This run uses the IHP SG13G2 PDK with a modified .lib file. The gates' delay, capacitance and power values were changed, so the results differ from those of the original IHP SG13G2. The other PDK files (.lef, .gds, wire RC) are unchanged.

$ cat src/rtl/hier_path_pkg.sv
// Shared types and elaboration helpers for the hierarchical path decoder.
package hier_path_pkg;

  localparam int DEF_LEVELS = 10;
  localparam int DEF_RADIX  = 5;

  typedef enum logic [1:0] {
    ACCUM = 2'd0,
    DRAIN = 2'd1,
    HOLD  = 2'd2
  } state_e;

  // Number of distinct paths of the given length; used to size the index bus.
  function automatic longint unsigned radix_pow(input int levels, input int radix = DEF_RADIX);
    longint unsigned p;
    p = 1;
    for (int i = 0; i < levels; i++) p = p * longint'(radix);
    return p;
  endfunction

endpackage

$ cat src/rtl/hier_path_mac.sv
// One Horner step: next = acc*RADIX + digit, plus digit legality.
module hier_path_mac #(
  parameter int RADIX   = 5,
  parameter int DIGIT_W = 3,
  parameter int IDX_W   = 24
) (
  input  logic [IDX_W-1:0]   acc_i,
  input  logic [DIGIT_W-1:0] digit_i,
  output logic [IDX_W-1:0]   next_acc_o,
  output logic               digit_ok_o
);

  localparam int WW = IDX_W + DIGIT_W;

  logic [WW-1:0] wide;

  // Widened so the product cannot wrap before the final truncation.
  assign wide       = {{DIGIT_W{1'b0}}, acc_i} * WW'(RADIX) + {{IDX_W{1'b0}}, digit_i};
  assign next_acc_o = IDX_W'(wide);
  assign digit_ok_o = digit_i < DIGIT_W'(RADIX);

endmodule

$ cat src/rtl/hier_path_decoder.sv
// Collects per-level child-select digits into a flat node index and depth,
// flagging out-of-range digits and over-long paths.
module hier_path_decoder
  import hier_path_pkg::*;
#(
  parameter int LEVELS  = DEF_LEVELS,
  parameter int RADIX   = DEF_RADIX,
  parameter int DIGIT_W = 3,
  parameter int IDX_W   = 24,
  parameter int DEPTH_W = 4
) (
  input  logic               clk,
  input  logic               rst,
  input  logic               digit_valid,
  output logic               digit_ready,
  input  logic [DIGIT_W-1:0] digit,
  input  logic               digit_last,
  output logic               idx_valid,
  input  logic               idx_ready,
  output logic [IDX_W-1:0]   idx,
  output logic [DEPTH_W-1:0] depth,
  output logic               err_range,
  output logic               err_depth
);

  if (IDX_W < $clog2(radix_pow(LEVELS, RADIX))) begin : g_idx_w_chk
    $error("IDX_W too narrow for RADIX**LEVELS");
  end
  if ((1 << DEPTH_W) <= LEVELS + 1) begin : g_depth_w_chk
    $error("DEPTH_W too narrow for LEVELS+1");
  end
  if ((1 << DIGIT_W) <= RADIX) begin : g_digit_w_chk
    $error("DIGIT_W too narrow for RADIX");
  end

  localparam logic [DEPTH_W-1:0] CNT_MAX = DEPTH_W'(LEVELS + 1);
  localparam logic [DEPTH_W-1:0] CNT_LIM = DEPTH_W'(LEVELS);

  state_e             state_q, state_d;
  logic [IDX_W-1:0]   acc_q, acc_d;
  logic [DEPTH_W-1:0] cnt_q, cnt_d;
  logic               erng_q, erng_d;
  logic               edep_q, edep_d;

  logic [IDX_W-1:0]   next_acc;
  logic               digit_ok;
  logic               dig_take;
  logic               res_take;
  logic [DEPTH_W-1:0] cnt_inc;

  hier_path_mac #(
    .RADIX  (RADIX),
    .DIGIT_W(DIGIT_W),
    .IDX_W  (IDX_W)
  ) u_mac (
    .acc_i     (acc_q),
    .digit_i   (digit),
    .next_acc_o(next_acc),
    .digit_ok_o(digit_ok)
  );

  assign digit_ready = (state_q != HOLD);
  assign idx_valid   = (state_q == HOLD);
  assign dig_take    = digit_valid && digit_ready;
  assign res_take    = idx_valid && idx_ready;
  assign cnt_inc     = (cnt_q == CNT_MAX) ? cnt_q : cnt_q + 1'b1;

  // Result fields come straight from the path registers; an errored path reports index 0.
  assign idx       = (erng_q || edep_q) ? '0 : acc_q;
  assign depth     = cnt_q;
  assign err_range = erng_q;
  assign err_depth = edep_q;

  // Path state register; reset abandons any partial path.
  always_ff @(posedge clk or posedge rst) begin
    if (rst) begin
      state_q <= ACCUM;
      acc_q   <= '0;
      cnt_q   <= '0;
      erng_q  <= 1'b0;
      edep_q  <= 1'b0;
    end else begin
      state_q <= state_d;
      acc_q   <= acc_d;
      cnt_q   <= cnt_d;
      erng_q  <= erng_d;
      edep_q  <= edep_d;
    end
  end

  // Next-state: accumulate, drain an errored path to its last digit, hold the result.
  always_comb begin
    state_d = state_q;
    acc_d   = acc_q;
    cnt_d   = cnt_q;
    erng_d  = erng_q;
    edep_d  = edep_q;
    case (state_q)
      ACCUM: begin
        if (dig_take) begin
          cnt_d = cnt_inc;
          if (!digit_ok)              erng_d = 1'b1;
          else if (cnt_q == CNT_LIM)  edep_d = 1'b1;
          else                        acc_d  = next_acc;
          if (digit_last)                          state_d = HOLD;
          else if (!digit_ok || cnt_q == CNT_LIM)  state_d = DRAIN;
        end
      end
      DRAIN: begin
        if (dig_take) begin
          cnt_d = cnt_inc;
          if (!digit_ok)             erng_d = 1'b1;
          else if (cnt_q >= CNT_LIM) edep_d = 1'b1;
          if (digit_last) state_d = HOLD;
        end
      end
      HOLD: begin
        if (res_take) begin
          state_d = ACCUM;
          acc_d   = '0;
          cnt_d   = '0;
          erng_d  = 1'b0;
          edep_d  = 1'b0;
        end
      end
      default: state_d = ACCUM;
    endcase
  end

endmodule

$ cat config.mk
export PLATFORM = ihp-sg13g2
export DESIGN_NAME = hier_path_decoder
export DESIGN_NICKNAME = d
export VERILOG_FILES = /design/src/rtl/hier_path_pkg.sv /design/src/rtl/hier_path_mac.sv /design/src/rtl/hier_path_decoder.sv
export SDC_FILE = /design/constraint.sdc
export NUM_CORES = 1
export LEC_CHECK = 0
export BUFFER_PORTS_ARGS = -buffer_cell sg13g2_buf_4
export CORE_MARGIN = 25
export CORE_UTILIZATION = 25
export DETAILED_ROUTE_END_ITERATION = 16
export LIB_FILES = /design/modified/sg13g2_stdcell_typ_1p20V_25C.lib
export MAX_ROUTING_LAYER = Metal4
export PLACE_DENSITY = 0.5
export SLEW_MARGIN = 20
export SYNTH_ARGS = -nofsm -noshare
export SYNTH_HDL_FRONTEND = slang
export SYNTH_SLANG_ARGS = --single-unit
$ cat constraint.sdc
create_clock -name clk -period 2.4 [get_ports clk]
set_clock_uncertainty 0.05 [all_clocks]
set_input_delay 0.36 -clock clk [delete_from_list [all_inputs] [get_ports clk]]
set_output_delay 0.36 -clock clk [all_outputs]
set_load 0.02 [all_outputs]
$ cat ihp-sg13g2_excerpts/config.mk
# From ihp-sg13g2/config.mk (excerpt)
# The design's config.mk overrides what is set with ?=.
export DONT_USE_CELLS += \
sg13g2_lgcp_1 \
sg13g2_sighold \
sg13g2_slgcp_1 \
sg13g2_dfrbp_2
export MIN_ROUTING_LAYER    ?= Metal2
export MAX_ROUTING_LAYER    ?= Metal5
$ cat ihp-sg13g2_excerpts/tech.lef
# From ihp-sg13g2/lef/sg13g2_tech.lef (excerpt)
LAYER Metal2
  TYPE ROUTING ;
  DIRECTION VERTICAL ;
  PITCH 0.48 ;
  WIDTH 0.20 ;
END Metal2
LAYER Metal3
  TYPE ROUTING ;
  DIRECTION HORIZONTAL ;
  PITCH 0.42 ;
  WIDTH 0.20 ;
END Metal3
LAYER Metal4
  TYPE ROUTING ;
  DIRECTION VERTICAL ;
  PITCH 0.48 ;
  WIDTH 0.20 ;
END Metal4
LAYER Metal5
  TYPE ROUTING ;
  DIRECTION HORIZONTAL ;
  PITCH 0.42 ;
  WIDTH 0.20 ;
END Metal5
# From ihp-sg13g2/lef/sg13g2_stdcell.lef (excerpt)
SITE CoreSite
  CLASS CORE ;
  SIZE 0.48 BY 3.78 ;
END CoreSite
$ cat ihp-sg13g2_excerpts/setRC.tcl
# From ihp-sg13g2/setRC.tcl (excerpt)
# kohm/um and pF/um, for estimates until the routed wires are extracted.
set_layer_rc -layer Metal2 -resistance 2.53519E-03 -capacitance 1.69121E-04
set_layer_rc -layer Metal3 -resistance 1.54329E-03 -capacitance 1.82832E-04
set_layer_rc -layer Metal4 -resistance 6.31424E-04 -capacitance 1.66454E-04
set_layer_rc -layer Metal5 -resistance 6.84051E-04 -capacitance 8.57431E-05
set_wire_rc -signal -resistance 2.07259E-03 -capacitance 1.73072E-04
set_wire_rc -clock -resistance 2.48603E-03 -capacitance 1.44812E-04
$ cat ihp-sg13g2_excerpts/modified/cells.lib
/* modified .lib: these are not the original PDK's values */
/* An excerpt, not the whole library; the values are the modified ones that the flow read. Cells:
   for some kinds of gate, the type with the most total area after synthesis of the first run. It
   also covers part of the worst setup path after layout of the first run. Delay tables are given
   for some arcs of that path, cut to the rows and columns near its slews and loads. Further tables
   are examples, with their first few index points only. Everything else is left out. */
/* /design/modified/sg13g2_stdcell_typ_1p20V_25C.lib (modified) */
library (sg13g2_stdcell_typ_1p20V_25C) {
  delay_model : table_lookup;
  capacitive_load_unit (1,pf);
  leakage_power_unit : "1pW";
  time_unit : "1ns";
  voltage_unit : "1V";
  nom_voltage : 1.2;
  power_lut_template (POWER_7x7ds1) {
    variable_1 : input_transition_time;
    variable_2 : total_output_net_capacitance;
  }
  lu_table_template (TIMING_DELAY_7x7ds1) {
    variable_1 : input_net_transition;
    variable_2 : total_output_net_capacitance;
  }
  power_lut_template (passive_POWER_7x1ds1) {
    variable_1 : input_transition_time;
  }
  cell (sg13g2_a21o_1) {
    area : 12.7008;
    cell_leakage_power : 137.718;
    pin (X) {
      direction : "output";
      function : "((A1*A2)+B1)";
      max_capacitance : 0.3;
    }
    pin (A1) {
      direction : "input";
      capacitance : 0.00274476;
      rise_capacitance : 0.00273708;
      fall_capacitance : 0.00275244;
    }
    pin (A2) {
      direction : "input";
      capacitance : 0.00283541;
      rise_capacitance : 0.0028799;
      fall_capacitance : 0.00279091;
    }
    pin (B1) {
      direction : "input";
      capacitance : 0.00265795;
      rise_capacitance : 0.00272292;
      fall_capacitance : 0.00259298;
    }
  }
  cell (sg13g2_a21oi_2) {
    area : 14.5152;
    pin (Y) {
      direction : "output";
      function : "!((A1*A2)+B1)";
      max_capacitance : 0.6;
      timing () {
        related_pin : "A1";
        timing_sense : negative_unate;
        timing_type : combinational;
        cell_fall (TIMING_DELAY_7x7ds1) {
          index_1 ("0.174, 0.3294");
          index_2 ("0.001, 0.0468");
          values ( \
            "0.0661455, 0.174241", \
            "0.0852374, 0.222111" \
          );
        }
      }
    }
    pin (A1) {
      direction : "input";
      capacitance : 0.00587117;
      rise_capacitance : 0.00581569;
      fall_capacitance : 0.00592664;
    }
    pin (A2) {
      direction : "input";
      capacitance : 0.00614108;
      rise_capacitance : 0.00623307;
      fall_capacitance : 0.00604909;
    }
    pin (B1) {
      direction : "input";
      capacitance : 0.00569651;
      rise_capacitance : 0.00583947;
      fall_capacitance : 0.00555355;
    }
  }
  cell (sg13g2_and2_1) {
    area : 9.072;
    cell_leakage_power : 147.243;
    pin (X) {
      direction : "output";
      function : "(A*B)";
      max_capacitance : 0.3;
      timing () {
        related_pin : "A";
        timing_sense : positive_unate;
        timing_type : combinational;
        cell_rise (TIMING_DELAY_7x7ds1) {
          index_1 ("0.0186, 0.0966");
          index_2 ("0.001, 0.0234");
          values ( \
            "0.0470712, 0.0959082", \
            "0.0699259, 0.119454" \
          );
        }
      }
    }
    pin (A) {
      direction : "input";
      capacitance : 0.00274596;
      rise_capacitance : 0.00274792;
      fall_capacitance : 0.002744;
    }
    pin (B) {
      direction : "input";
      capacitance : 0.00273901;
      rise_capacitance : 0.00279666;
      fall_capacitance : 0.00268136;
    }
  }
  cell (sg13g2_buf_1) {
    area : 7.2576;
    cell_leakage_power : 118.039;
    pin (X) {
      direction : "output";
      function : "A";
      max_capacitance : 0.3;
      timing () {
        related_pin : "A";
        timing_sense : positive_unate;
        timing_type : combinational;
        cell_rise (TIMING_DELAY_7x7ds1) {
          index_1 ("0.0966, 0.174");
          index_2 ("0.039, 0.0648");
          values ( \
            "0.204448, 0.280571", \
            "0.227204, 0.303456" \
          );
        }
      }
    }
    pin (A) {
      direction : "input";
      capacitance : 0.00210495;
      rise_capacitance : 0.00213224;
      fall_capacitance : 0.00207767;
    }
  }
  cell (sg13g2_dfrbpq_1) {
    area : 48.9888;
    cell_leakage_power : 571.778;
    pin (Q) {
      direction : "output";
      function : "IQ";
      max_capacitance : 0.3;
      timing () {
        related_pin : "CLK";
        timing_sense : non_unate;
        timing_type : rising_edge;
        cell_rise (TIMING_DELAY_7x7ds1) {
          index_1 ("0.0186, 0.0966");
          index_2 ("0.0234, 0.039, 0.0648, 0.108");
          values ( \
            "0.228203, 0.272818, 0.346844, 0.469973", \
            "0.267493, 0.312228, 0.385885, 0.509095" \
          );
        }
      }
    }
    pin (CLK) {
      direction : "input";
      capacitance : 0.00271429;
      rise_capacitance : 0.00290996;
      fall_capacitance : 0.002486;
      internal_power () {
        rise_power (passive_POWER_7x1ds1) {
          index_1 ("0.0186, 0.0966, 0.174");
          values ( \
            "0.00927931, 0.00895482, 0.008977" \
          );
        }
      }
    }
    pin (D) {
      direction : "input";
      capacitance : 0.00139123;
      rise_capacitance : 0.00138134;
      fall_capacitance : 0.00140113;
    }
    pin (RESET_B) {
      direction : "input";
      capacitance : 0.00498493;
      rise_capacitance : 0.00499466;
      fall_capacitance : 0.00497681;
    }
    ff (IQ,IQN) {
      clear : "RESET_B'";
      clocked_on : "CLK";
      next_state : "D";
    }
  }
  cell (sg13g2_inv_1) {
    area : 5.4432;
    cell_leakage_power : 65.5233;
    pin (Y) {
      direction : "output";
      function : "!(A)";
      max_capacitance : 0.3;
      timing () {
        related_pin : "A";
        timing_sense : negative_unate;
        timing_type : combinational;
        cell_rise (TIMING_DELAY_7x7ds1) {
          index_1 ("0.0186, 0.0966, 0.174");
          index_2 ("0.001, 0.0234");
          values ( \
            "0.0154235, 0.0636727", \
            "0.0298751, 0.0955342", \
            "0.0370945, 0.120773" \
          );
        }
      }
    }
    pin (A) {
      direction : "input";
      capacitance : 0.00329757;
      rise_capacitance : 0.00335708;
      fall_capacitance : 0.00323807;
    }
  }
  cell (sg13g2_mux2_1) {
    area : 18.144;
    cell_leakage_power : 234.022;
    pin (X) {
      direction : "output";
      function : "(!S*A0)+(S*A1)";
      max_capacitance : 0.3;
      timing () {
        related_pin : "A0";
        timing_sense : positive_unate;
        timing_type : combinational;
        cell_rise (TIMING_DELAY_7x7ds1) {
          index_1 ("0.0186, 0.0966, 0.174");
          index_2 ("0.001, 0.0234");
          values ( \
            "0.0637652, 0.120764", \
            "0.0924288, 0.149696", \
            "0.111934, 0.169922" \
          );
        }
      }
    }
    pin (A0) {
      direction : "input";
      capacitance : 0.00291958;
      rise_capacitance : 0.00296416;
      fall_capacitance : 0.00287498;
    }
    pin (A1) {
      direction : "input";
      capacitance : 0.00302884;
      rise_capacitance : 0.00307325;
      fall_capacitance : 0.00298444;
    }
    pin (S) {
      direction : "input";
      capacitance : 0.00530283;
      rise_capacitance : 0.00535142;
      fall_capacitance : 0.00525423;
    }
  }
  cell (sg13g2_nand2_1) {
    area : 7.2576;
    cell_leakage_power : 81.2456;
    pin (Y) {
      direction : "output";
      function : "!(A*B)";
      max_capacitance : 0.3;
      internal_power () {
        related_pin : "B";
        rise_power (POWER_7x7ds1) {
          index_1 ("0.0186, 0.0966, 0.174");
          index_2 ("0.001, 0.0234, 0.039");
          values ( \
            "0.00136189, 0.00146489, 0.00144766", \
            "0.00125538, 0.00136985, 0.00137348", \
            "0.0013366, 0.0013268, 0.00135271" \
          );
        }
      }
    }
    pin (A) {
      direction : "input";
      capacitance : 0.00268391;
      rise_capacitance : 0.00272271;
      fall_capacitance : 0.00264512;
    }
    pin (B) {
      direction : "input";
      capacitance : 0.00276965;
      rise_capacitance : 0.00287931;
      fall_capacitance : 0.00265999;
    }
  }
  cell (sg13g2_nand3_1) {
    area : 9.072;
    pin (Y) {
      direction : "output";
      function : "!(A*B*C)";
      max_capacitance : 0.3;
      timing () {
        related_pin : "B";
        timing_sense : negative_unate;
        timing_type : combinational;
        cell_rise (TIMING_DELAY_7x7ds1) {
          index_1 ("0.0186, 0.0966, 0.174");
          index_2 ("0.001, 0.0234, 0.039");
          values ( \
            "0.0310141, 0.0977501, 0.143243", \
            "0.0598994, 0.143244, 0.189966", \
            "0.0757368, 0.179975, 0.231593" \
          );
        }
      }
    }
    pin (A) {
      direction : "input";
      capacitance : 0.00267819;
      rise_capacitance : 0.00271164;
      fall_capacitance : 0.00264473;
    }
    pin (B) {
      direction : "input";
      capacitance : 0.00279883;
      rise_capacitance : 0.00289687;
      fall_capacitance : 0.00270079;
    }
    pin (C) {
      direction : "input";
      capacitance : 0.00277063;
      rise_capacitance : 0.00288323;
      fall_capacitance : 0.00265802;
    }
  }
  cell (sg13g2_nor2_1) {
    area : 7.2576;
    cell_leakage_power : 71.3142;
    pin (Y) {
      direction : "output";
      function : "!(A+B)";
      max_capacitance : 0.3;
      timing () {
        related_pin : "A";
        timing_sense : negative_unate;
        timing_type : combinational;
        cell_rise (TIMING_DELAY_7x7ds1) {
          index_1 ("0.0186, 0.0966");
          index_2 ("0.001, 0.0234");
          values ( \
            "0.0335583, 0.138334", \
            "0.0524885, 0.163232" \
          );
        }
      }
    }
    pin (A) {
      direction : "input";
      capacitance : 0.00243254;
      rise_capacitance : 0.00240974;
      fall_capacitance : 0.00245534;
    }
    pin (B) {
      direction : "input";
      capacitance : 0.00233525;
      rise_capacitance : 0.00239422;
      fall_capacitance : 0.00227627;
    }
  }
  cell (sg13g2_o21ai_1) {
    area : 9.072;
    cell_leakage_power : 140.57;
    pin (Y) {
      direction : "output";
      function : "!((A1+A2)*B1)";
      max_capacitance : 0.3;
      timing () {
        related_pin : "A1";
        timing_sense : negative_unate;
        timing_type : combinational;
        cell_rise (TIMING_DELAY_7x7ds1) {
          index_1 ("0.0186, 0.0966");
          index_2 ("0.001, 0.0234");
          values ( \
            "0.0367628, 0.122995", \
            "0.0524416, 0.140818" \
          );
        }
      }
      internal_power () {
        related_pin : "B1";
        rise_power (POWER_7x7ds1) {
          index_1 ("0.0186, 0.0966");
          index_2 ("0.001, 0.0234");
          values ( \
            "0.00184697, 0.00240706", \
            "0.00167971, 0.00214965" \
          );
        }
      }
    }
    pin (A1) {
      direction : "input";
      capacitance : 0.00374242;
      rise_capacitance : 0.00384524;
      fall_capacitance : 0.0036396;
    }
    pin (A2) {
      direction : "input";
      capacitance : 0.00370807;
      rise_capacitance : 0.00391557;
      fall_capacitance : 0.00350056;
    }
    pin (B1) {
      direction : "input";
      capacitance : 0.00356269;
      rise_capacitance : 0.00366258;
      fall_capacitance : 0.0034628;
    }
  }
  cell (sg13g2_or3_1) {
    area : 12.7008;
    cell_leakage_power : 153.623;
    pin (X) {
      direction : "output";
      function : "(A+B+C)";
      max_capacitance : 0.3;
      timing () {
        related_pin : "B";
        timing_sense : positive_unate;
        timing_type : combinational;
        cell_fall (TIMING_DELAY_7x7ds1) {
          index_1 ("0.0186, 0.0966");
          index_2 ("0.001, 0.0234, 0.039");
          values ( \
            "0.090956, 0.144197, 0.171062", \
            "0.110953, 0.164384, 0.19154" \
          );
        }
      }
    }
    pin (A) {
      direction : "input";
      capacitance : 0.00249046;
      rise_capacitance : 0.00250062;
      fall_capacitance : 0.00248031;
    }
    pin (B) {
      direction : "input";
      capacitance : 0.00242652;
      rise_capacitance : 0.0024618;
      fall_capacitance : 0.00239124;
    }
    pin (C) {
      direction : "input";
      capacitance : 0.00230696;
      rise_capacitance : 0.00239941;
      fall_capacitance : 0.00221451;
    }
  }
  cell (sg13g2_xor2_1) {
    area : 14.5152;
    cell_leakage_power : 125.676;
    pin (X) {
      direction : "output";
      function : "(A^B)";
      max_capacitance : 0.3;
      timing () {
        related_pin : "A";
        timing_sense : non_unate;
        timing_type : combinational;
        cell_rise (TIMING_DELAY_7x7ds1) {
          index_1 ("0.0186, 0.0966, 0.174");
          index_2 ("0.001, 0.0234, 0.039");
          values ( \
            "0.0411083, 0.133467, 0.196723", \
            "0.0611377, 0.156637, 0.220099", \
            "0.073395, 0.176141, 0.240134" \
          );
        }
      }
    }
    pin (A) {
      direction : "input";
      capacitance : 0.00580272;
      rise_capacitance : 0.00587179;
      fall_capacitance : 0.00573365;
    }
    pin (B) {
      direction : "input";
      capacitance : 0.00518697;
      rise_capacitance : 0.00526894;
      fall_capacitance : 0.00510499;
    }
  }
}
The following results are with the modified .lib, not the original.
# --- The excerpt's cells in the synthesized netlist of the first run ---
synth_cell_usage:
  columns: ["cell_type", "n", "area_um2"]
  rows:
  - ["dfrbpq_1", 32, 1567.6]
  - ["o21ai_1", 91, 825.6]
  - ["nand2_1", 59, 428.2]
  - ["and2_1", 44, 399.2]
  - ["a21o_1", 30, 381.0]
  - ["nor2_1", 43, 312.1]
  - ["buf_1", 41, 297.6]
  - ["xor2_1", 19, 275.8]
  - ["nand3_1", 25, 226.8]
  - ["or3_1", 11, 139.7]
  - ["inv_1", 23, 125.2]
  - ["mux2_1", 6, 108.9]
  - ["a21oi_2", 1, 14.5]
  - ["types not in the excerpt (20)", 250, 2833.3]
  - ["total", 675, 7935.4]

# --- Cell delays on the worst setup path of the routed design of the first run ---
# With extracted wires. A load is pins plus wire; the timer also models wire resistance, so a delay can differ from the table's value at that load.
layout_path_start:
  kind: "reg-to-reg"
  launch_clock_arrival_ns: 0.1744
layout_arcs:
  columns: ["cell_type", "arc", "edge_in_out", "input_wire_delay_ns", "input_slew_ns", "fanout", "load_pF", "arc_delay_ns", "out_arrival_ns"]
  rows:
  - ["dfrbpq_1", "CLK->Q", "rise->rise", 0.0000, 0.0281, 8, 0.0397, 0.2792, 0.4536]
  - ["buf_1", "A->X", "rise->rise", 0.0007, 0.1711, 8, 0.0397, 0.2280, 0.6823]
  - ["a21oi_1", "A2->Y", "rise->fall", 0.0006, 0.1772, 2, 0.0072, 0.1019, 0.7848]
  - ["or3_1", "B->X", "fall->fall", 0.0000, 0.0624, 1, 0.0037, 0.1086, 0.8934]
  - ["nand3_1", "B->Y", "fall->rise", 0.0000, 0.0256, 3, 0.0150, 0.0763, 0.9698]
  - ["nand3_1", "B->Y", "rise->fall", 0.0001, 0.0825, 3, 0.0118, 0.1503, 1.1202]
  - ["nand2b_1", "A_N->Y", "fall->fall", 0.0001, 0.1283, 3, 0.0193, 0.1911, 1.3114]
  - ["a22oi_1", "B2->Y", "fall->rise", 0.0005, 0.1306, 5, 0.0280, 0.2118, 1.5237]
  - ["a21oi_2", "A1->Y", "rise->fall", 0.0002, 0.2151, 2, 0.0116, 0.0981, 1.6219]
  - ["o21ai_1", "A1->Y", "fall->rise", 0.0001, 0.0674, 2, 0.0104, 0.0832, 1.7052]
  - ["a21o_2", "A1->X", "rise->rise", 0.0001, 0.0741, 3, 0.0143, 0.1112, 1.8166]
  - ["nand4_1", "C->Y", "rise->fall", 0.0002, 0.0377, 1, 0.0032, 0.1086, 1.9254]
  - ["nand4_1", "A->Y", "fall->rise", 0.0000, 0.0947, 1, 0.0027, 0.0611, 1.9865]
layout_path_end:
  arrival_time_ns: 1.9865
  required_time_ns: 2.3968
  path_slack_ns: 0.4103

The following results are with the modified .lib, not the original.
==> flow_summary.yaml, run 1 <==
synth:
  synth_cell_type_count: 33
  yosysWarnings: 1
  syn_nets: 683
  synth-main-ff-cell: "dfrbpq_1"
  synth-seq-area-share: 0.198
  synth_area_um2: 7940
  synth.avg_cell_area_um2: 11.8
  syn_inst: 675
  synth_seq_cells: 32
drt:
  avgRoutedWirePerCell_um: 25.7
  drcViolationCount: 0
  drtPass1Iterations: 4
  drt_iter0_drc: 256
  avgViaCountPerCell: 6.51
  wl_um: 18500
  antenna_left: 0
  num_vias: 4693
flow_run:
  maxCapViolCount: 0
sta:
  setup_viol: 0
  fin_tns_setup_ps: 0
  slew_viol_final: 0
  period_minus_slack_ps: 1990
  hold_viol: 0
  min_period_over_period: 0.829
  tightest_slew_ps: 262
  timing.fmax_mhz: 503
  rsz0062_at_grt: "false"
  fin_ws_ps: 410
  drv_fanout: 0
  max_slew_margin: 0.896
worst_hold_path:
  min_path_cells: 2
  min_to: "err_range"
  hold_start: "err_range"
  holdCritPathClass: "flop to flop"
worst_setup_path:
  crit_arrival_ps: 1990
  reg2regPathDepth: 12
  setup.worst_path.end_class: "flop"
  crit_path_start_kind: "flop"
  cp.required_ps: 2400
  ff2ff_setup_slack_ps: 410
  cp_max_fo: 8
  path_class: "flop to flop"
  timing.rr.end: "acc_q[18]"
  r2r_start: "acc_q[2]"
clocking:
  numClockSinks: 32
  insertion_delay_ps: 170
  ctsHoldBuffers: 0
  clock_path_buffers: 2
  postCtsResizedCells: 0
  post-cts-setup-buffers: 0
  path_clk_slew_ps: 30
  clockRootBuffer: "buf_8"
  htree_levels: 3
  cts_made_buffers: 9
  cts_tree: "done"
status:
  status: "completed"
global_routing:
  grt_pass1_wl_um: 29600
  grt_max_degree: 9
  antenna_found_initial: 0
  grt_pass1_vias: 4703
  grt_util_all_layers: 0.0658
  grt-ovfl-total: 0
placed_design:
  gp_congestion: 0.594
  place_area_um2: 8220
  pre_cts_slack_ps: 410
  dp_hpwl_um: 15000
  portBuffers: 39
finish:
  layout_commonest_cell: "o21ai_1"
  diodes: 0
  layout.nets: 731
  layout_common_cells: "o21ai_1, buf_1, nand2_1"
  fin_util: 0.273
  area_growth_pct: 6.26
  stdcell_area_um2: 8430
  final_layout_size_suffix_gt1_frac: 0.0721
die:
  die_w_um: 228
  dieArea_um2: 52100
  taps: 0
  io_pins: 40
  core_region_area_um2: 30900
  die_h_um: 228
  initial_core_util: 0.257
  placementRows: 46
power:
  power_density_nw_per_um2: 512
  vdd_ir_drop_max_mv: 7.26
  power_leakage_nw: 913
==> how the worst max path moves through the flow <==
stage                         from        end  slack (ps)  cells past startpoint
after detailed placement  acc_q[2]  acc_q[18]         410                     12
after global routing      acc_q[2]  acc_q[18]         200                     12
after global placement    acc_q[2]  acc_q[23]         460                     12
after CTS                 acc_q[2]  acc_q[18]         390                     12
after floorplan           digit[2]  acc_q[18]         790                     13
final                     acc_q[2]  acc_q[18]         410                     12
==> final cells by class <==
cell class              count  area [µm²]
multi-input cells         541        5400
repair buffers            116        1130
flip-flops and latches     32        1570
inverters                  23         125
clock buffers               9         212
fillers                  2209       22400
==> worst max-delay path, stage by stage, from the launching register on <==
cell	delay, ps
dfrbpq_1	280
buf_1	230
a21oi_1	100
or3_1	110
nand3_1	80
nand3_1	150
nand2b_1	190
a22oi_1	210
a21oi_2	100
o21ai_1	80
a21o_2	110
nand4_1	110
nand4_1	60
==> where the power goes <==
group / switching (W) / internal (W)
clock network: 0.000144 / 0.000208
logic: 0.00181 / 0.00108
registers: 0.000213 / 0.000864
==> metal layers <==
layer	track usage	part of all wire	wire length (µm)
Metal3	0.0795	0.45	8400
Metal2	0.114	0.53	9760
Metal5	-	0	0
Metal4	0	0.021	392
==> flip-flops by register name, summed over array words and instances (netlist names) <==
register   count
state_q        2
depth          4
acc_q         24
err_range      1
err_depth      1
==> through the flow <==
stage               power (W)  hold slack (ps)  std cells
finish                0.00432              241        721
global route          0.00474              264        721
CTS                   0.00434              243        721
detailed placement    0.00397              236        712
global placement      0.00401              230        712
floorplan             0.00331              268        675
==> cells by family (layout without fill, tap and decap cells) <==
| group | Yosys count | in the layout | synth area share |
|---|---|---|---|
| buf+inv | 102 | 148 | 0.122 |
| xor+xnor | 35 | 35 | 0.0640 |
| mux | 6 | 6 | 0.0137 |
| compound gates | 202 | 202 | 0.264 |
| flops | 32 | 32 | 0.198 |
| simple gates | 298 | 298 | 0.339 |
==> synth_stat cells (20+ instances only) <==
cell	number	share of area
nor2_1	43	0.039
nor2b_1	23	0.026
a21oi_1	39	0.045
buf_1	41	0.037
and2_1	44	0.050
a221oi_1	20	0.037
inv_1	23	0.016
a22oi_1	20	0.027
nand2b_1	24	0.027
nand2_1	59	0.054
o21ai_1	91	0.10
nand3_1	25	0.029
a21o_1	30	0.048
dfrbpq_1	32	0.20
Note: power is estimated with default switching activity, not from simulation.
==> run 2: changes to the inputs <==
- PLACE_DENSITY: 0.5 -> 0.51
- clock period: 2.4 -> 1.65 ns (I/O delays scaled with it)
The following results are with the modified .lib, not the original.
==> run 2 against run 1 <==
Compared with the run above: the flow now finishes with violations (negative setup slack); combinational power grew 76%; total power grew 67%; setup slack lost 550 ps; largest power group unchanged; highest routed layer unchanged; fmax up 11%; non-clock buffer count increased by 152; routed wire length increased by 9.7%; critical endpoint is now acc_q[11].
==> flow_summary.yaml, run 2 (same netlist as run 1, synthesis figures left out) <==
status:
  status: "finished, violations left"
  violations: "negative setup slack"
worst_setup_path:
  cp.required_ps: 1660
  timing.rr.end: "acc_q[11]"
  crit_arrival_ps: 1800
  path_class: "flop to flop"
  setup.worst_path.end_class: "flop"
  reg2regPathDepth: 14
  crit_path_start_kind: "flop"
  ff2ff_setup_slack_ps: -140
  r2r_start: "acc_q[4]"
  cp_max_fo: 6
die:
  io_pins: 40
  placementRows: 46
  initial_core_util: 0.257
  die_h_um: 228
  core_region_area_um2: 30900
  dieArea_um2: 52100
  taps: 0
  die_w_um: 228
sta:
  fin_ws_ps: -140
  period_minus_slack_ps: 1790
  setup_viol: 7
  slew_viol_final: 0
  hold_viol: 0
  tightest_slew_ps: 431
  timing.fmax_mhz: 559
  fin_tns_setup_ps: -571
  holdWs_ps: 183
  max_slew_margin: 0.828
  min_period_over_period: 1.09
  rsz0062_at_grt: "true"
  drv_fanout: 0
clocking:
  clock_path_buffers: 2
  ctsHoldBuffers: 0
  clockRootBuffer: "buf_8"
  cts_tree: "done"
  path_clk_slew_ps: 30
  cts_made_buffers: 9
  htree_levels: 3
  numClockSinks: 32
  insertion_delay_ps: 180
power:
  vdd_ir_drop_max_mv: 9.04
  p_clk_frac: 0.074
  pwr-share-comb: 0.707
  internal-power_w: 0.00376
  switching_share: 0.477
  pwr-share-seq: 0.219
  p_total_w: 0.00720
  p_sw_w: 0.00344
  power_density_nw_per_um2: 720
  power_leakage_nw: 881
finish:
  stdcell_area_um2: 10000
  fin_util: 0.324
  layout.nets: 883
  largest_register_ffs: 24
  n_fill_cell: 2149
  layout_commonest_cell: "buf_1"
  final_layout_size_suffix_gt1_frac: 0.145
  area_growth_pct: 26.1
  regMostFlops: "acc_q"
  layout_common_cells: "buf_1, o21ai_1, nand2_1"
  diodes: 0
placed_design:
  dp_hpwl_um: 16200
  place_area_um2: 9430
  portBuffers: 39
  gp_congestion: 0.599
global_routing:
  grt_pass1_wl_um: 32900
  grt_pass1_vias: 5380
  antenna_found_initial: 0
  grt_max_degree: 9
  grt_util_all_layers: 0.0732
  grt-ovfl-total: 0
drt:
  wl_metal4_um: 387
  num_vias: 5205
  drt_iter0_drc: 197
  top_layer_used: "Metal4"
  drcViolationCount: 0
  metal2_length_um: 10600
  antenna_left: 0
  avgRoutedWirePerCell_um: 23.3
  drtPass1Iterations: 4
  avgViaCountPerCell: 5.96
  wl_um: 20300
  metal3_wirelength_um: 9380
worst_hold_path:
  min_path_cells: 2
  hold_start: "idx_ready"
  holdCritPathClass: "input pin to flop"
  min_to: "state_q[1]"
flow_run:
  maxCapViolCount: 0
-- run 2: cell count changes in the layout (fill, tap and decap cells not counted), moves of 5 or more --
cell / previous run / this run
a21oi_1: 39 / 34
a21oi_2: 1 / 6
buf_1: 76 / 178
buf_2: 1 / 30
buf_8: 9 / 28
dfrbpq_1: 32 / 23
dfrbpq_2: 0 / 9
-- run 2: critical path, stage by stage (launching register included) --
cell      delay [ps]
dfrbpq_2         250
buf_8            110
xor2_1            70
a221oi_1         100
nor3_2            90
nand3_1          130
buf_2            120
buf_1             70
o21ai_1          110
a21oi_2           90
mux2_1           120
o21ai_1           40
a221oi_1         180
a21oi_1          100
o21ai_1           50
-- run 2: timing repair --
item | in CTS | in global routing
endpoints found under the setup margin | 11 | 18
pin swaps | 27 | 27
gates cloned | 0 | 0
endpoints found under the hold margin | 0 | 0
setup buffers | 10 | 14
resized for setup | 24 | 22
-- run 2: cell type report --
cell class / count / area, µm² / area share
multi-input combinational: 541 / 5480 / 0.548
timing repair buffer: 268 / 2610 / 0.260
sequential: 32 / 1580 / 0.158
clock buffer: 9 / 212 / 0.0212
inverter: 23 / 125 / 0.0125
-- run 2: worst max-delay path by stage --
stage	cells past startpoint	slack [ps]	startpoint	end
detailed placement	12	-160	acc_q[4]	acc_q[23]
floorplan	14	60	acc_q[7]	acc_q[23]
global route	13	-270	acc_q[4]	acc_q[23]
global placement	12	-140	acc_q[4]	acc_q[23]
CTS	13	-90	acc_q[6]	acc_q[23]
finish	14	-140	acc_q[4]	acc_q[11]
-- run 2: power groups by stage --
stage	clock (W)	combinational [W]	sequential, W
2_1_floorplan	0	0.00346	0.00136
3_3_place_gp	0	0.00485	0.00156
3_5_place_dp	0	0.00485	0.00156
4_1_cts	0.000546	0.00500	0.00158
5_1_grt	0.000584	0.00569	0.00163
6_report	0.000534	0.00509	0.00158
-- run 2: layer usage --
| layer | vias up | global-route usage |
|---|---|---|
| Metal5 | - | - |
| Metal4 | 0 | 0 |
| Metal3 | 53 | 0.0903 |
| Metal2 | 2384 | 0.125 |
| Metal1 | 2768 | - |
-- run 2: metrics by stage --
step	instances	setup WS, ps
global route	873	-269
finish	873	-140
global placement	844	-142
floorplan	675	62.8
CTS	863	-85.6
detailed placement	844	-158
==> run 3: changes to the inputs <==
- CELL_PAD_IN_SITES_DETAIL_PLACEMENT: unset -> 0
- CELL_PAD_IN_SITES_GLOBAL_PLACEMENT: unset -> 1
- PLACE_DENSITY: 0.51 -> 0.61
The following results are with the modified .lib, not the original.
==> run 3 against run 2 <==
Compared with the run above: the run still ends with negative setup slack unresolved; non-clock buffer count is 7 higher; total power is 1.1% higher; routed wire length is 0.16% lower.
==> flow_summary.yaml, run 3 (same netlist as run 1, synthesis figures left out) <==
die:
  die_w_um: 228
  initial_core_util: 0.257
  io_pins: 40
  dieArea_um2: 52100
  core_region_area_um2: 30900
  placementRows: 46
  die_h_um: 228
  taps: 0
global_routing:
  antenna_found_initial: 0
  grt_util_all_layers: 0.0730
  grt_pass1_vias: 5385
  grt-ovfl-total: 0
  grt_pass1_wl_um: 32700
  grt_max_degree: 9
clocking:
  cts_made_buffers: 9
  numClockSinks: 32
  cts_tree: "done"
  clock_path_buffers: 2
  insertion_delay_ps: 180
  htree_levels: 3
  path_clk_slew_ps: 30
  clockRootBuffer: "buf_8"
power:
  internal-power_w: 0.00385
  p_sw_w: 0.00344
  power_leakage_nw: 883
  p_clk_frac: 0.073
  power_density_nw_per_um2: 720
  pwr-share-seq: 0.216
  vdd_ir_drop_max_mv: 12.4
  switching_share: 0.472
  pwr-share-comb: 0.712
  p_total_w: 0.00728
worst_setup_path:
  crit_path_cell_trace: "buf_8, buf_8, nand2b_1, mux2_1, nand3_1, nand3_1, buf_2, o21ai_1, a221oi_1, o21ai_1, buf_1, nand2_2, a22oi_1, a21oi_1, or3_1"
  crit_path_start_kind: "flop"
  path_delay_family: "compound AO/OA/AOI/OAI gates"
  cp.required_ps: 1660
  crit_arrival_ps: 1750
  critPathSlowestCell: "dfrbpq_2"
  startpoint: "acc_q[4]"
  critPathMaxStageDelay_ps: 220
  cp_max_fo: 7
  path_class: "flop to flop"
  crit_buf_inv: 4
  r2r_start: "acc_q[4]"
  reg2regPathDepth: 15
  setup.worst_path.end_class: "flop"
  crit_cells: 15
sta:
  hold_viol: 0
  drv_fanout: 0
  max_slew_margin: 0.811
  timing.fmax_mhz: 575
  tightest_slew_ps: 474
  period_minus_slack_ps: 1740
  slew_viol_final: 0
  setup_viol: 10
  rsz0062_at_grt: "true"
  fin_ws_ps: -88.9
  min_period_over_period: 1.05
placed_design:
  pre_cts_slack_ps: -183
  dp_hpwl_um: 16300
  gp_congestion: 0.607
  place_inst: 853
  portBuffers: 39
finish:
  fin_util: 0.328
  n_fill_cell: 2131
  stdcell_count: 880
  layout_commonest_cell: "buf_1"
  layout.nets: 890
  final_layout_size_suffix_gt1_frac: 0.141
  regMostFlops: "acc_q"
  diodes: 0
  layout_common_cells: "buf_1, o21ai_1, nand2_1"
  area_growth_pct: 27.5
  largest_register_ffs: 24
drt:
  antenna_left: 0
  wl_um: 20300
  avgRoutedWirePerCell_um: 23.1
  drtPass1Iterations: 5
  drt_iter0_drc: 242
  avgViaCountPerCell: 5.86
  drcViolationCount: 0
  num_vias: 5155
worst_hold_path:
  min_path_cells: 2
  holdCritPathClass: "input pin to flop"
  hold_start: "idx_ready"
status:
  status: "finished, violations left"
  violations: "negative setup slack"
flow_run:
  maxCapViolCount: 0
[run 3: changes by cell type in the layout (fill, tap and decap cells not counted), sizes merged]
cell	previous run	this run
buf	277	284
[run 3: layer usage]
layer | global-route usage | share of wire | wire length (µm)
Metal5 | - | 0 | 0
Metal3 | 0.0916 | 0.46 | 9310
Metal2 | 0.122 | 0.52 | 10500
Metal4 | 0.000423 | 0.026 | 523
[run 3: area by class of cell]
class,count,area (µm²),share of cell area
multi-input cells,541,5480,0.541
inverters,23,127,0.0125
flip-flops and latches,32,1590,0.157
repair buffers,275,2710,0.268
clock buffers,9,212,0.0210
[run 3: repair_timing]
action	CTS	global route
pin swaps	20	17
gates resized for setup	22	20
setup buffers	9	10
setup endpoints to repair	12	17
hold buffers	0	0
[run 3: power groups by stage]
stage               combinational [W]  sequential, W  clock [W]
floorplan                     0.00346        0.00136          0
global placement              0.00503        0.00154          0
detailed placement            0.00502        0.00154          0
CTS                           0.00514        0.00156   0.000541
global route                  0.00582        0.00161   0.000579
finish                        0.00518        0.00157   0.000530
[run 3: final timing paths]
| check | to | slack (ps) |
|---|---|---|
| setup / recovery | acc_q[23] | -90 |
| hold / removal | state_q[1] | 180 |
| setup reg to reg | acc_q[23] | -90 |
| hold reg to reg | err_range | 240 |
| max in group asynchronous | acc_q[12] | 840 |
| min in group asynchronous | acc_q[7] | 360 |
[run 3: through the flow]
stage	hold WS (ps)	setup TNS, ps	cell area (µm²)
floorplan	268	0	7940
global placement	231	-822	9590
detailed placement	229	-1160	9590
CTS	167	-483	9980
global route	174	-2340	10100
finish	181	-435	10100
